[config.mk]
export PLATFORM = asap7
export DESIGN_NAME = pipe_ctrl
export DESIGN_NICKNAME = d
export VERILOG_FILES = /design/src/rtl/pipe_ctrl.sv
export SDC_FILE = /design/constraint.sdc
export NUM_CORES = 1
export LEC_CHECK = 0
export BUFFER_PORTS_ARGS = -buffer_cell BUFx2_ASAP7_75t_R
export CAP_MARGIN = 20
export CORE_UTILIZATION = 53
export CORNER = BC
export DETAILED_ROUTE_END_ITERATION = 6
export HOLD_SLACK_MARGIN = 5.0
export PLACE_DENSITY = 0.88
export SYNTH_ARGS = -nofsm -noshare
export SYNTH_HDL_FRONTEND = slang
export SYNTH_SLANG_ARGS = --single-unit
[constraint.sdc]
# times in ps, capacitances in fF
create_clock -name clk -period 644 [get_ports clk]
set_input_delay 64.4 -clock clk [delete_from_list [all_inputs] [get_ports clk]]
set_output_delay 64.4 -clock clk [all_outputs]
set_load 1 [all_outputs]
[src/rtl/pipe_ctrl.sv]
// Pipeline control: per-stage stall encoding, exception flush sequencing
// (RUN -> FLUSH -> REFILL -> RUN), branch redirect and a stall-cycle counter.
module pipe_ctrl #(
  parameter logic [31:0] EXC_MRET = 32'h0000000e,
  parameter int unsigned PERF_W   = 32
) (
  input  logic              clk,
  input  logic              rst,
  input  logic              stallreq_if,
  input  logic              stallreq_id,
  input  logic              stallreq_ex,
  input  logic              stallreq_mem,
  input  logic [31:0]       excepttype_i,
  input  logic [31:0]       mepc_i,
  input  logic [31:0]       mtvec_i,
  input  logic              ex_branch_flag_real,
  input  logic [31:0]       ex_branch_tar_addr_real,
  input  logic              perf_clr,
  output logic [5:0]        stall,
  output logic              flush,
  output logic              branch_flush,
  output logic [31:0]       new_pc,
  output logic [PERF_W-1:0] perf_stall_cnt
);

  typedef enum logic [1:0] {
    RUN    = 2'd0,
    FLUSH  = 2'd1,
    REFILL = 2'd2
  } state_t;

  state_t            state_q, state_d;
  logic              flush_q, flush_d;
  logic [31:0]       new_pc_q, new_pc_d;
  logic [PERF_W-1:0] cnt_q;

  // Stall priority encoder; held off during reset and while the pipe is squashed.
  always_comb begin
    stall = '0;
    if (!rst && state_q != FLUSH) begin
      if (stallreq_mem)     stall = 6'b011111;
      else if (stallreq_ex) stall = 6'b001111;
      else if (stallreq_id) stall = 6'b000111;
      else if (stallreq_if) stall = 6'b000011;
    end
  end

  // Branch redirect only from a running, unstalled EX stage.
  always_comb begin
    branch_flush = !rst && (state_q == RUN) && ex_branch_flag_real && !stall[3];
  end

  // Branch target overrides the registered trap target in the same cycle.
  always_comb begin
    new_pc = branch_flush ? ex_branch_tar_addr_real : new_pc_q;
    flush  = flush_q;
    perf_stall_cnt = cnt_q;
  end

  // Next-state logic; REFILL ignores exceptions so the squashed bubble cannot retrigger.
  always_comb begin
    state_d  = state_q;
    new_pc_d = new_pc_q;
    case (state_q)
      RUN: begin
        if (excepttype_i != '0) begin
          state_d  = FLUSH;
          new_pc_d = (excepttype_i == EXC_MRET) ? mepc_i : mtvec_i;
        end
      end
      FLUSH:   state_d = REFILL;
      REFILL:  state_d = RUN;
      default: state_d = RUN;
    endcase
    flush_d = (state_d == FLUSH);
  end

  // State, flush and trap target registers.
  always_ff @(posedge clk) begin
    if (rst) begin
      state_q  <= RUN;
      flush_q  <= 1'b0;
      new_pc_q <= '0;
    end else begin
      state_q  <= state_d;
      flush_q  <= flush_d;
      new_pc_q <= new_pc_d;
    end
  end

  // Stall-cycle counter; clear wins over increment, wraps naturally.
  always_ff @(posedge clk) begin
    if (rst || perf_clr) cnt_q <= '0;
    else if (stall != '0) cnt_q <= cnt_q + PERF_W'(1);
  end

endmodule

-- Word level (Yosys, flattened, before mapping)
Index checks and enable logic that the tools add are counted.
- register bits: 67
- input port bits: 136
- output and inout bits: 72
- add/subtract/negate cells: 1
- eq/ne operators: 4
- mux-type cells: 9
- reductions and logical operators: 11
- operators with widths (operator ; number):
    $mux W32 ; 2
    $add A32 B1 Y32 const B ; 1
    $eq A32 B4 Y1 const B ; 1
    $reduce_bool A32 Y1 ; 1
    $mux W5 ; 2
    $reduce_bool A6 Y1 ; 1
    $eq A2 B1 Y1 const B ; 2
    $logic_and A1 B1 Y1 ; 4
    $mux W2 ; 2
    $mux W4 ; 1
    $pmux W2 S2 ; 1
    $mux W3 ; 1
    $logic_not A1 Y1 ; 2
    $logic_not A2 Y1 ; 1
    $ne A2 B1 Y1 const B ; 1
    $reduce_and A2 Y1 ; 1
    $logic_or A1 B1 Y1 ; 1

-- Depth between registers and ports, before layout
Gate-level depths: netlist of the first run.
- depth in word-level cells: 8
- gate-level depth with buffers: 7
- depth with buffers taken out: 5

-- Worst setup path after synthesis of the first run
Ideal clock, no wire load.
- path type: input -> output
- start point: input rst
- end point: output new_pc[10]
- arrival time: 215.3 ps
- path slack: 364.3 ps
- stages on the path: 7
- path buffers: 3
- cells stage by stage: BUFx2 INVx1 AND5x1 BUFx2 BUFx2 NOR2x1 AO21x1
- longest elaborated chain between the ends: 6
- elaborated cells on any way between the ends: 8
- those cells by class: mux: 2; reduce/logical: 6
- ends and longest elaborated chain (what ; line ; source):
    start: declaration ; 8 ; input logic rst,
    $logic_not A1 Y1 * ; 40, 50 ;
    $logic_and A1 B1 Y1 ; 40 ; if (!rst && state_q != FLUSH) begin
    $mux W5 ; 40 ;
    $logic_not A1 Y1 ; 50 ; branch_flush = !rst && (state_q == RUN) && ex_branch_flag_real && !stall[3];
    $logic_and A1 B1 Y1 * ; 50 ;
    $mux W32 * ; 55 ; new_pc = branch_flush ? ex_branch_tar_addr_real : new_pc_q;
    end: declaration ; 22 ; output logic [31:0] new_pc,
Mark *: on every way between the ends. The rest lies on a longest branch, timed or not.

-- Worst setup path after layout of the first run
- start point: input rst
- end point: output new_pc[26]
Same word-level chain as after synthesis.

==> results of run 1 <==
-- power by group --
group	total, uW	leakage (uW)	internal [uW]	switching (uW)
Combinational	97.9	0.0331	57.3	40.6
Sequential	178	0.0107	168	9.84
Clock	109	0.00120	54.4	54.8
-- routing by layer --
layer | routed length (um) | vias up | global-route usage (%) | part of all wire, %
M6 | 0 | 4 | 0 | 0
M3 | 646 | 390 | 19.64 | 44
M2 | 523 | 2646 | 23.01 | 36
M4 | 172 | 121 | 3.509 | 12
M7 | 0 | - | 0 | 0
M5 | 114 | 4 | 5.881 | 7.8
M1 | - | 2029 | - | -
-- state kept, by name, summed over array words and instances (netlist names) --
register,count
state_q,2
perf_stall_cnt,32
new_pc_q,32
-- critical path, delay by kind of cell --
| kind | cells | cell delay (ps) |
|---|---|---|
| AOI/OAI and AO/OA | 1 | 21 |
| and+or+nand+nor | 2 | 125 |
| buffers and inverters | 3 | 105 |
-- how the worst max path moves through the flow --
stage	slack [ps]	end	depth (start not counted)
6_report	203	new_pc[26]	6
5_1_grt	200	new_pc[28]	6
2_1_floorplan	364	new_pc[10]	7
3_3_place_gp	239	new_pc[29]	6
4_1_cts	220	new_pc[26]	6
3_5_place_dp	219	new_pc[26]	6
-- kinds of logic after synthesis --
group	after synthesis	share of synthesized area [%]
buffers and inverters	75	8.147
xor gates and xnor gates	11	2.934
AOI/OAI and AO/OA	95	22.65
DFF	66	32.01
and+or+nand+nor	223	34.19
other	1	0.07274
-- metrics by stage --
step | hold slack [ps] | std cells | util, % | cell area, sq um
after floorplan | 45.61 | 471 | - | 60.13
after global routing | 33.06 | 739 | 68.56 | 76.41
final | 37.10 | 739 | 68.56 | 76.41
after CTS | 35.50 | 738 | 68.33 | 76.15
after detailed placement | 48.03 | 722 | 66.88 | 74.53
after global placement | 47.11 | 722 | 66.88 | 74.53
-- layout make-up --
cell class | instances | share of cell area [%]
Multi-Input combinational cell | 329 | 47.26
Sequential cell | 66 | 25.19
Timing Repair Buffer | 207 | 20.00
Tap cell | 78 | 2.977
Inverter | 42 | 2.404
Clock buffer | 16 | 2.118
Tie cell | 1 | 0.05724
-- cell usage in the layout, fill, tap and decap left out, types with 10 or more instances in the layout --
cell      netlist  final
BUFx2          28    217
NOR2x1         71     71
DFFHQNx1       66     66
OR3x1          53     53
INVx1          42     42
AO21x1         37     37
OA221x2        30     30
OR4x1          20     20
AND3x1         18     18
AND2x2         17     17
OR2x2          13     13
XNOR2x2        11     11
NAND2x1        10     10
==> out/qor.txt, run 1 <==
CTS-repair resized insts: 0
Post-CTS Hold Buffers: 0
Top post-synthesis cells by count: 71 x NOR2x1, 66 x DFFHQNx1, 53 x OR3x1, 42 x INVx1, 37 x AO21x1
Final ANT Viol Nets: 0
Fmax: 2267 MHz
CTS buffer count: 9
Slew Viols, Final: 0
Setup violators final: 0
FFs w/ async S/R, synth: 0%
Die area: 160.0 sq um
Mapped Cells: 471
Final worst setup slack: 202.8 ps
Post-detail-place hpwl: 1.136 mm
Vias in the first global route: 4977
Cell variety after synth: 31
GRT Total Usage: 10.53%
Fin Setup TNS: 0 ps
Via density: 7.028
Register area share after synthesis: 32.01%
Crit path launch: rst
Crit path kind: in -> out
Starting density of the core: 53.95%
Filler instances: 578
CTS tree: built
First-pass GRT wire length: 2.234 mm
Power Total: 385.4 uW
Syn Std Cell Area: 60.13 sq um
Syn_nets: 607
Unrepaired setup endpoints after global routing: no
Avg Inst Size Synth: 0.1277 sq um
Crit path cell chain: BUFx2 > INVx1 > AND5x2 > NOR2x1 > AO21x1 > BUFx2
GP Congestion: 0.5491
Hold_sp: perf_clr
Final worst path period share: 68.51%
Footprint of the multi-input gates: 36.11 sq um
IO buf count: 206
Largest net degree at the start of global routing: 66
CP dominant cell by count: BUFx2
Status: finished, final reports clean
Fin nets: 792
Sink Count: 66
Drt wl/cell: 1.972 um
Measured slew at the worst slew-check pin: 241.5 ps
H-tree depth: 3
Area leader, netlist: DFFHQNx1
Final hold violation count: 0
Register area: 19.25 sq um
CP arrival: 377 ps
Crit-path max cell delay: 102 ps
Worst vdd ir: 2518 uV
Reg2Reg Depth: 5
Die height: 12.65 um
WL final: 1.457 mm
Top-count cell post-synth: NOR2x1
Remaining global-route overflow: 0
Clock Tree Buf Depth: 2
Clock skew: 3.417 ps
I/O pin count: 208
Pleak: 0.04495 uW
Clock Latency Late Sink: 46 ps
CP startpoint kind: input pin
Post-synth top area share: 32.01%
Crit path time final: 441.2 ps
Vias: 5194
Diode count: 0
Launching point of the worst reg2reg path: perf_stall_cnt[2]
CP endpoint kind: output pin
Drt pass-1 iters: 3
Max-cap violations: 0
Yosys reg bits: 66
Relative slew margins: 24.52%
Crit Path Max Fanout: 65
Root Driver: BUFx2
Die Wd: 12.65 um
Pwr per Cell Area: 5044 nW/um^2
Row cnt: 39
Worst hold path depth: 3
Slowest CP cell: AND5x2
Syn-to-layout area delta: 27.09%
Reg2reg setup slack: 396 ps
WHS Endpoint: perf_stall_cnt[20]
Setup Buffers After CTS: 0
Hold WC Path Type: in -> reg
Pre-CTS setup slack: 218.6 ps
Required @ worst endpoint: 580 ps
Post-route DRC: 0
Most used flip-flop cell after synthesis: DFFHQNx1
CTS clk-pin slew, worst paths: 24 ps
Ranking of synthesized cells by area: DFFHQNx1 32%, OA221x2 12%, NOR2x1 10%, OR3x1 7.7%, AO21x1 5.4%
Starting DRC count in detailed routing: 139
Core box area: 111.5 sq um
Synthesis Warnings: 1
Terminus of the critical flop-to-flop path: perf_stall_cnt[29]
Layout cell share with drive strength beyond 1: 47.20%
No activity file was read; power rests on OpenSTA's default activity.
==> run 2, diff against run 1 <==
--- a/config.mk
+++ b/config.mk
@@ -7,11 +7,11 @@
 export LEC_CHECK = 0
 export BUFFER_PORTS_ARGS = -buffer_cell BUFx2_ASAP7_75t_R
 export CAP_MARGIN = 20
-export CORE_UTILIZATION = 53
+export CORE_UTILIZATION = 50
 export CORNER = BC
 export DETAILED_ROUTE_END_ITERATION = 6
 export HOLD_SLACK_MARGIN = 5.0
-export PLACE_DENSITY = 0.88
+export PLACE_DENSITY = 0.84
 export SYNTH_ARGS = -nofsm -noshare
 export SYNTH_HDL_FRONTEND = slang
 export SYNTH_SLANG_ARGS = --single-unit
==> constraint.sdc (replaced) <==
# times in ps, capacitances in fF
create_clock -name clk -period 434 [get_ports clk]
set_input_delay 43.4 -clock clk [delete_from_list [all_inputs] [get_ports clk]]
set_output_delay 43.4 -clock clk [all_outputs]
set_load 1 [all_outputs]
==> out/qor.txt, run 2 (same netlist as run 1, synthesis figures left out) <==
Status: finished, final reports clean
Via density: 6.956 (-1.0%)
Layout cell share with drive strength beyond 1: 47.44% (+0.24 points)
Required @ worst endpoint: 391 ps (-189 ps)
NetSw: 155.3 uW (+48%)
Final worst setup slack: 124.9 ps (-77.96 ps)
Post-layout util: 65.26% (-3.3 points)
GRT Total Usage: 10.20% (-0.33 points)
Root Driver: BUFx4
Reg2Reg Depth: 5 (unchanged)
Comb power frac: 24.2% (-1.2 points)
Relative slew margins: 42.25% (+18 points)
Clk pwr share: 31.0% (+2.7 points)
CP startpoint kind: flop
IO buf count: 206 (unchanged)
Post-CTS Hold Buffers: 0 (unchanged)
Drt wl/cell: 1.964 um (-0.40%)
Worst vdd ir: 4277 uV (+70%)
Diode count: 0 (unchanged)
Setup violators final: 0 (unchanged)
Die area: 168.1 sq um (+5.0%)
First-pass GRT wire length: 2.228 mm (-0.27%)
Vias in the first global route: 5033 (+1.1%)
Pwr per Cell Area: 7712 nW/um^2 (+53%)
CP endpoint kind: output pin
Core box area: 117.8 sq um (+5.7%)
CP arrival: 266 ps (-111 ps)
WL M3: 651 um (+0.77%)
Pre-CTS setup slack: 140.9 ps (-77.79 ps)
Die Wd: 12.97 um (+2.5%)
Worst hold path depth: 3 (unchanged)
Measured slew at the worst slew-check pin: 184.8 ps (-56.73 ps)
WL final: 1.461 mm (+0.27%)
Crit path kind: reg -> out
Sink Count: 66 (unchanged)
CTS clk-pin slew, worst paths: 17 ps (-7 ps)
Final ANT Viol Nets: 0 (unchanged)
GP Congestion: 0.5341 (-2.7%)
Final worst path period share: 71.23%
M2 Wirelength: 500 um (-4.4%)
Starting DRC count in detailed routing: 72 (-48%)
I/O pin count: 208 (unchanged)
Final hold violation count: 0 (unchanged)
Syn-to-layout area delta: 27.86%
CTS-repair resized insts: 0 (unchanged)
Max-cap violations: 0 (unchanged)
Internal: 437.6 uW (+56%)
Pleak: 0.04538 uW (+0.95%)
Post-detail-place hpwl: 1.134 mm (-0.20%)
Switch share: 26.20% (-1.1 points)
Row cnt: 40 (+2.6%)
Fin Setup TNS: 0 ps (unchanged)
Starting density of the core: 51.04% (-2.9 points)
Remaining global-route overflow: 0 (unchanged)
H-tree depth: 3 (unchanged)
Die height: 12.97 um (+2.5%)
Clock skew: 3.015 ps (-0.4014 ps)
Slew Viols, Final: 0 (unchanged)
Fmax: 3235 MHz
Vias: 5175 (-0.37%)
CTS tree: built
Hold WC Path Type: in -> reg
Largest net degree at the start of global routing: 35 (-47%)
Drt pass-1 iters: 4 (+1)
Unrepaired setup endpoints after global routing: no
Most frequent cells in the layout: 208 x BUFx2, 71 x NOR2x1, 66 x DFFHQNx1
Fin nets: 795 (+0.38%)
WL M4: 207 um (+20%)
Setup Buffers After CTS: 0 (unchanged)
Clock Tree Buf Depth: 2 (unchanged)
Crit Path Max Fanout: 29 (-55%)
Sequential share of power: 44.8% (-1.5 points)
Clock Latency Late Sink: 46 ps (about the same)
Most common cell after layout, fill and taps aside: BUFx2
Crit path time final: 309.1 ps
Post-route DRC: 0 (unchanged)
CTS buffer count: 9 (unchanged)
==> run 2: cell types whose count changed in the layout (fill, tap and decap cells not counted) <==
cell / delta
BUFx2: -9
BUFx4: +9
BUFx6f: +1
BUFx3: +3
BUFx12f: -1
==> run 2: layout make-up <==
cell class	count	area [sq um]
Clock buffer	16	1.881
Fill cell	591	40.93
Inverter	42	1.837
Multi-Input combinational cell	329	36.11
Sequential cell	66	19.25
Tap cell	80	2.333
Tie cell	1	0.04374
Timing Repair Buffer	210	15.43
==> run 2: final timing paths <==
kind	start	slack [ps]	end
worst max-delay path	state_q[1]	125	new_pc[0]
worst min-delay path	perf_clr	16	perf_stall_cnt[20]
worst max register to register	perf_stall_cnt[2]	189	perf_stall_cnt[29]
worst min register to register	perf_stall_cnt[31]	49	perf_stall_cnt[31]
==> run 2: power by group through the flow <==
stage,logic [uW],clock network [uW],registers [uW]
final,144,184,266
after global routing,150,192,266
after CTS,144,186,266
after detailed placement,144,0,273
after global placement,142,0,273
after floorplan,95.8,0,272
==> run 2: per-layer routing <==
layer | global-route usage, % | part of all wire [%] | vias up
M1 | - | - | 2035
M2 | 22.36 | 34 | 2636
M3 | 19.35 | 45 | 392
M4 | 3.805 | 14 | 110
M5 | 4.795 | 7.0 | 2
M6 | 0 | 0 | 0
M7 | 0 | 0 | -
==> run 2: stage by stage <==
| step | power, uW | instances | area (sq um) | hold WS [ps] |
|---|---|---|---|---|
| final | 592.9 | 744 | 76.88 | 16.31 |
| after global routing | 608.3 | 744 | 76.88 | 14.29 |
| after CTS | 595.7 | 744 | 76.88 | 15.35 |
| after detailed placement | 417.3 | 728 | 75.00 | 48.41 |
| after global placement | 415.4 | 728 | 75.00 | 48.14 |
| after floorplan | 367.7 | 471 | 60.13 | 45.61 |
==> run 2: worst max-delay path: stages (launching register included) <==
cell      delay (ps)
DFFHQNx1          54
AND5x2            65
BUFx3             40
NOR2x1            14
AO21x1            17
BUFx2             14
==> run 3, diff against run 2 <==
--- a/config.mk
+++ b/config.mk
@@ -7,11 +7,11 @@
 export LEC_CHECK = 0
 export BUFFER_PORTS_ARGS = -buffer_cell BUFx2_ASAP7_75t_R
 export CAP_MARGIN = 20
-export CORE_UTILIZATION = 50
+export CORE_UTILIZATION = 45
 export CORNER = BC
 export DETAILED_ROUTE_END_ITERATION = 6
 export HOLD_SLACK_MARGIN = 5.0
-export PLACE_DENSITY = 0.84
+export PLACE_DENSITY = 0.8
 export SYNTH_ARGS = -nofsm -noshare
 export SYNTH_HDL_FRONTEND = slang
 export SYNTH_SLANG_ARGS = --single-unit
==> constraint.sdc (replaced) <==
# times in ps, capacitances in fF
create_clock -name clk -period 263 [get_ports clk]
set_input_delay 26.3 -clock clk [delete_from_list [all_inputs] [get_ports clk]]
set_output_delay 26.3 -clock clk [all_outputs]
set_load 1 [all_outputs]
==> out/qor.txt, run 3 (same netlist as run 1, synthesis figures left out) <==
Status: finished, final reports clean
Reg2Reg Depth: 6 (+1)
Pleak: 0.04943 uW (+8.9%)
Unrepaired setup endpoints after global routing: no
Die Wd: 13.56 um (+4.6%)
Row cnt: 42 (+5.0%)
Placed Instances: 742 (+1.9%)
Reg2reg setup slack: 33 ps (-156 ps)
WL M4: 213 um (+2.9%)
Post-route DRC: 0 (unchanged)
Setup violators final: 0 (unchanged)
Final hold violation count: 0 (unchanged)
Fin Setup TNS: 0 ps (unchanged)
Starting density of the core: 46.10% (-4.9 points)
Slew Viols, Final: 0 (unchanged)
Core box area: 130.4 sq um (+11%)
Diode count: 0 (unchanged)
CP arrival: 226 ps (-40 ps)
Pwr per Cell Area: 13550 nW/um^2 (+76%)
I/O pin count: 208 (unchanged)
WL final: 1.547 mm (+5.9%)
First-pass GRT wire length: 2.386 mm (+7.1%)
CP dominant cell by count: INVx1
Remaining global-route overflow: 0 (unchanged)
Relative slew margins: 60.31% (+18 points)
Post-layout util: 62.44% (-2.8 points)
WL M3: 695 um (+6.8%)
CP delay by family, top: buffers and inverters
Clock skew: 2.791 ps (-0.2247 ps)
Max-cap violations: 0 (unchanged)
Crit path launch: state_q[0]
Measured slew at the worst slew-check pin: 127.0 ps (-57.78 ps)
Fin cells: 791 (+6.3%)
Fin nets: 838 (+5.4%)
Fmax: 3966 MHz
H-tree depth: 3 (unchanged)
Crit path time final: 252.2 ps
GRT Total Usage: 10.13% (-0.066 points)
Crit path kind: reg -> out
Most common cell after layout, fill and taps aside: BUFx2
Hold WC Path Type: in -> reg
Final worst path period share: 95.88%
Sink Count: 66 (unchanged)
Most frequent cells in the layout: 239 x BUFx2, 71 x NOR2x1, 66 x DFFHQNx1
Syn-to-layout area delta: 35.45%
CTS tree: built
Clock Tree Buf Depth: 2 (unchanged)
Vias: 5426 (+4.9%)
Launching point of the worst reg2reg path: perf_stall_cnt[2]
CTS-repair resized insts: 0 (unchanged)
Drt pass-1 iters: 3 (-1)
Crit-path max cell delay: 55 ps (-11 ps)
Starting DRC count in detailed routing: 108 (+50%)
Vias in the first global route: 5303 (+5.4%)
Via density: 6.860 (-1.4%)
Highest routed metal layer: M5
Die area: 183.8 sq um (+9.4%)
Largest net degree at the start of global routing: 33 (-5.7%)
Root Driver: BUFx4
GP Congestion: 0.5535 (+3.6%)
CP endpoint kind: output pin
Clock Latency Late Sink: 47 ps (about the same)
IO buf count: 206 (unchanged)
Critical path endpoint: stall[0]
M2 Wirelength: 532 um (+6.4%)
CP bufs+invs: 4 (+2)
Worst vdd ir: 4948 uV (+16%)
Slowest CP cell: AO221x1
Drt wl/cell: 1.956 um (-0.41%)
Required @ worst endpoint: 237 ps (-154 ps)
CTS clk-pin slew, worst paths: 17 ps (about the same)
Final ANT Viol Nets: 0 (unchanged)
Die height: 13.56 um (+4.6%)
CP startpoint kind: flop
Levels on crit path: 5 (unchanged)
Layout cell share with drive strength beyond 1: 50.64% (+3.2 points)
Terminus of the critical flop-to-flop path: perf_stall_cnt[18]
Crit path cell chain: INVx1 > AO221x1 > BUFx3 > INVx1 > BUFx2
Post-detail-place hpwl: 1.195 mm (+5.4%)
CTS buffer count: 9 (unchanged)
Crit Path Max Fanout: 14 (-52%)
run 3: cell count changes in the layout (fill, tap and decap cells not counted), sizes merged:
| cell | previous run | this run |
|---|---|---|
| BUF | 226 | 269 |
run 3: power by group:
group | total [uW] | switching [uW] | internal (uW)
logic | 254 | 104 | 150
clock network | 412 | 144 | 268
registers | 438 | 23.5 | 414
total | 1100 | 271 | 832
run 3: repair_timing:
item / CTS / global route
hold buffers: 33 / 0
setup buffers: 0 / 0
hold endpoints to repair: 33 / 0
run 3: final cells by class:
class	count	area, sq um
clock buffer	16	2.639
fill	627	48.99
inverter	42	1.837
multi-input combinational	329	36.11
sequential	66	19.25
tap	84	2.449
tie	1	0.04374
timing repair buffer	253	19.11
run 3: layer usage:
| layer | up-vias | GRT usage, % |
|---|---|---|
| M6 | 0 | 0 |
| M4 | 114 | 4.019 |
| M5 | 0 | 4.871 |
| M3 | 447 | 19.43 |
| M2 | 2744 | 21.47 |
| M7 | - | 0 |
| M1 | 2121 | - |
run 3: worst min-delay path by stage:
stage	startpoint	endpoint	slack (ps)	depth (start not counted)
after global routing	mepc_i[9]	new_pc_q[9]	5	3
after CTS	mepc_i[9]	new_pc_q[9]	7	3
after global placement	perf_stall_cnt[31]	perf_stall_cnt[31]	47	2
after floorplan	perf_clr	perf_stall_cnt[20]	34	2
final	mepc_i[9]	new_pc_q[9]	8	3
after detailed placement	perf_stall_cnt[31]	perf_stall_cnt[31]	48	2
run 3: tightest hold or removal path: stages:
cell and delay [ps]:
BUFx2 10, OR3x1 10, OA221x2 10
run 3: through the flow:
| step | setup WS (ps) | power [uW] | cell area (sq um) | hold WS [ps] |
|---|---|---|---|---|
| after floorplan | 41.59 | 606.8 | 60.13 | 34.26 |
| after CTS | 11.70 | 1108 | 81.44 | 6.652 |
| after global placement | 35.88 | 689.6 | 76.40 | 47.07 |
| final | 10.83 | 1104 | 81.44 | 8.395 |
| after global routing | 1.431 | 1132 | 81.44 | 5.285 |
| after detailed placement | 32.84 | 693.6 | 76.40 | 47.61 |
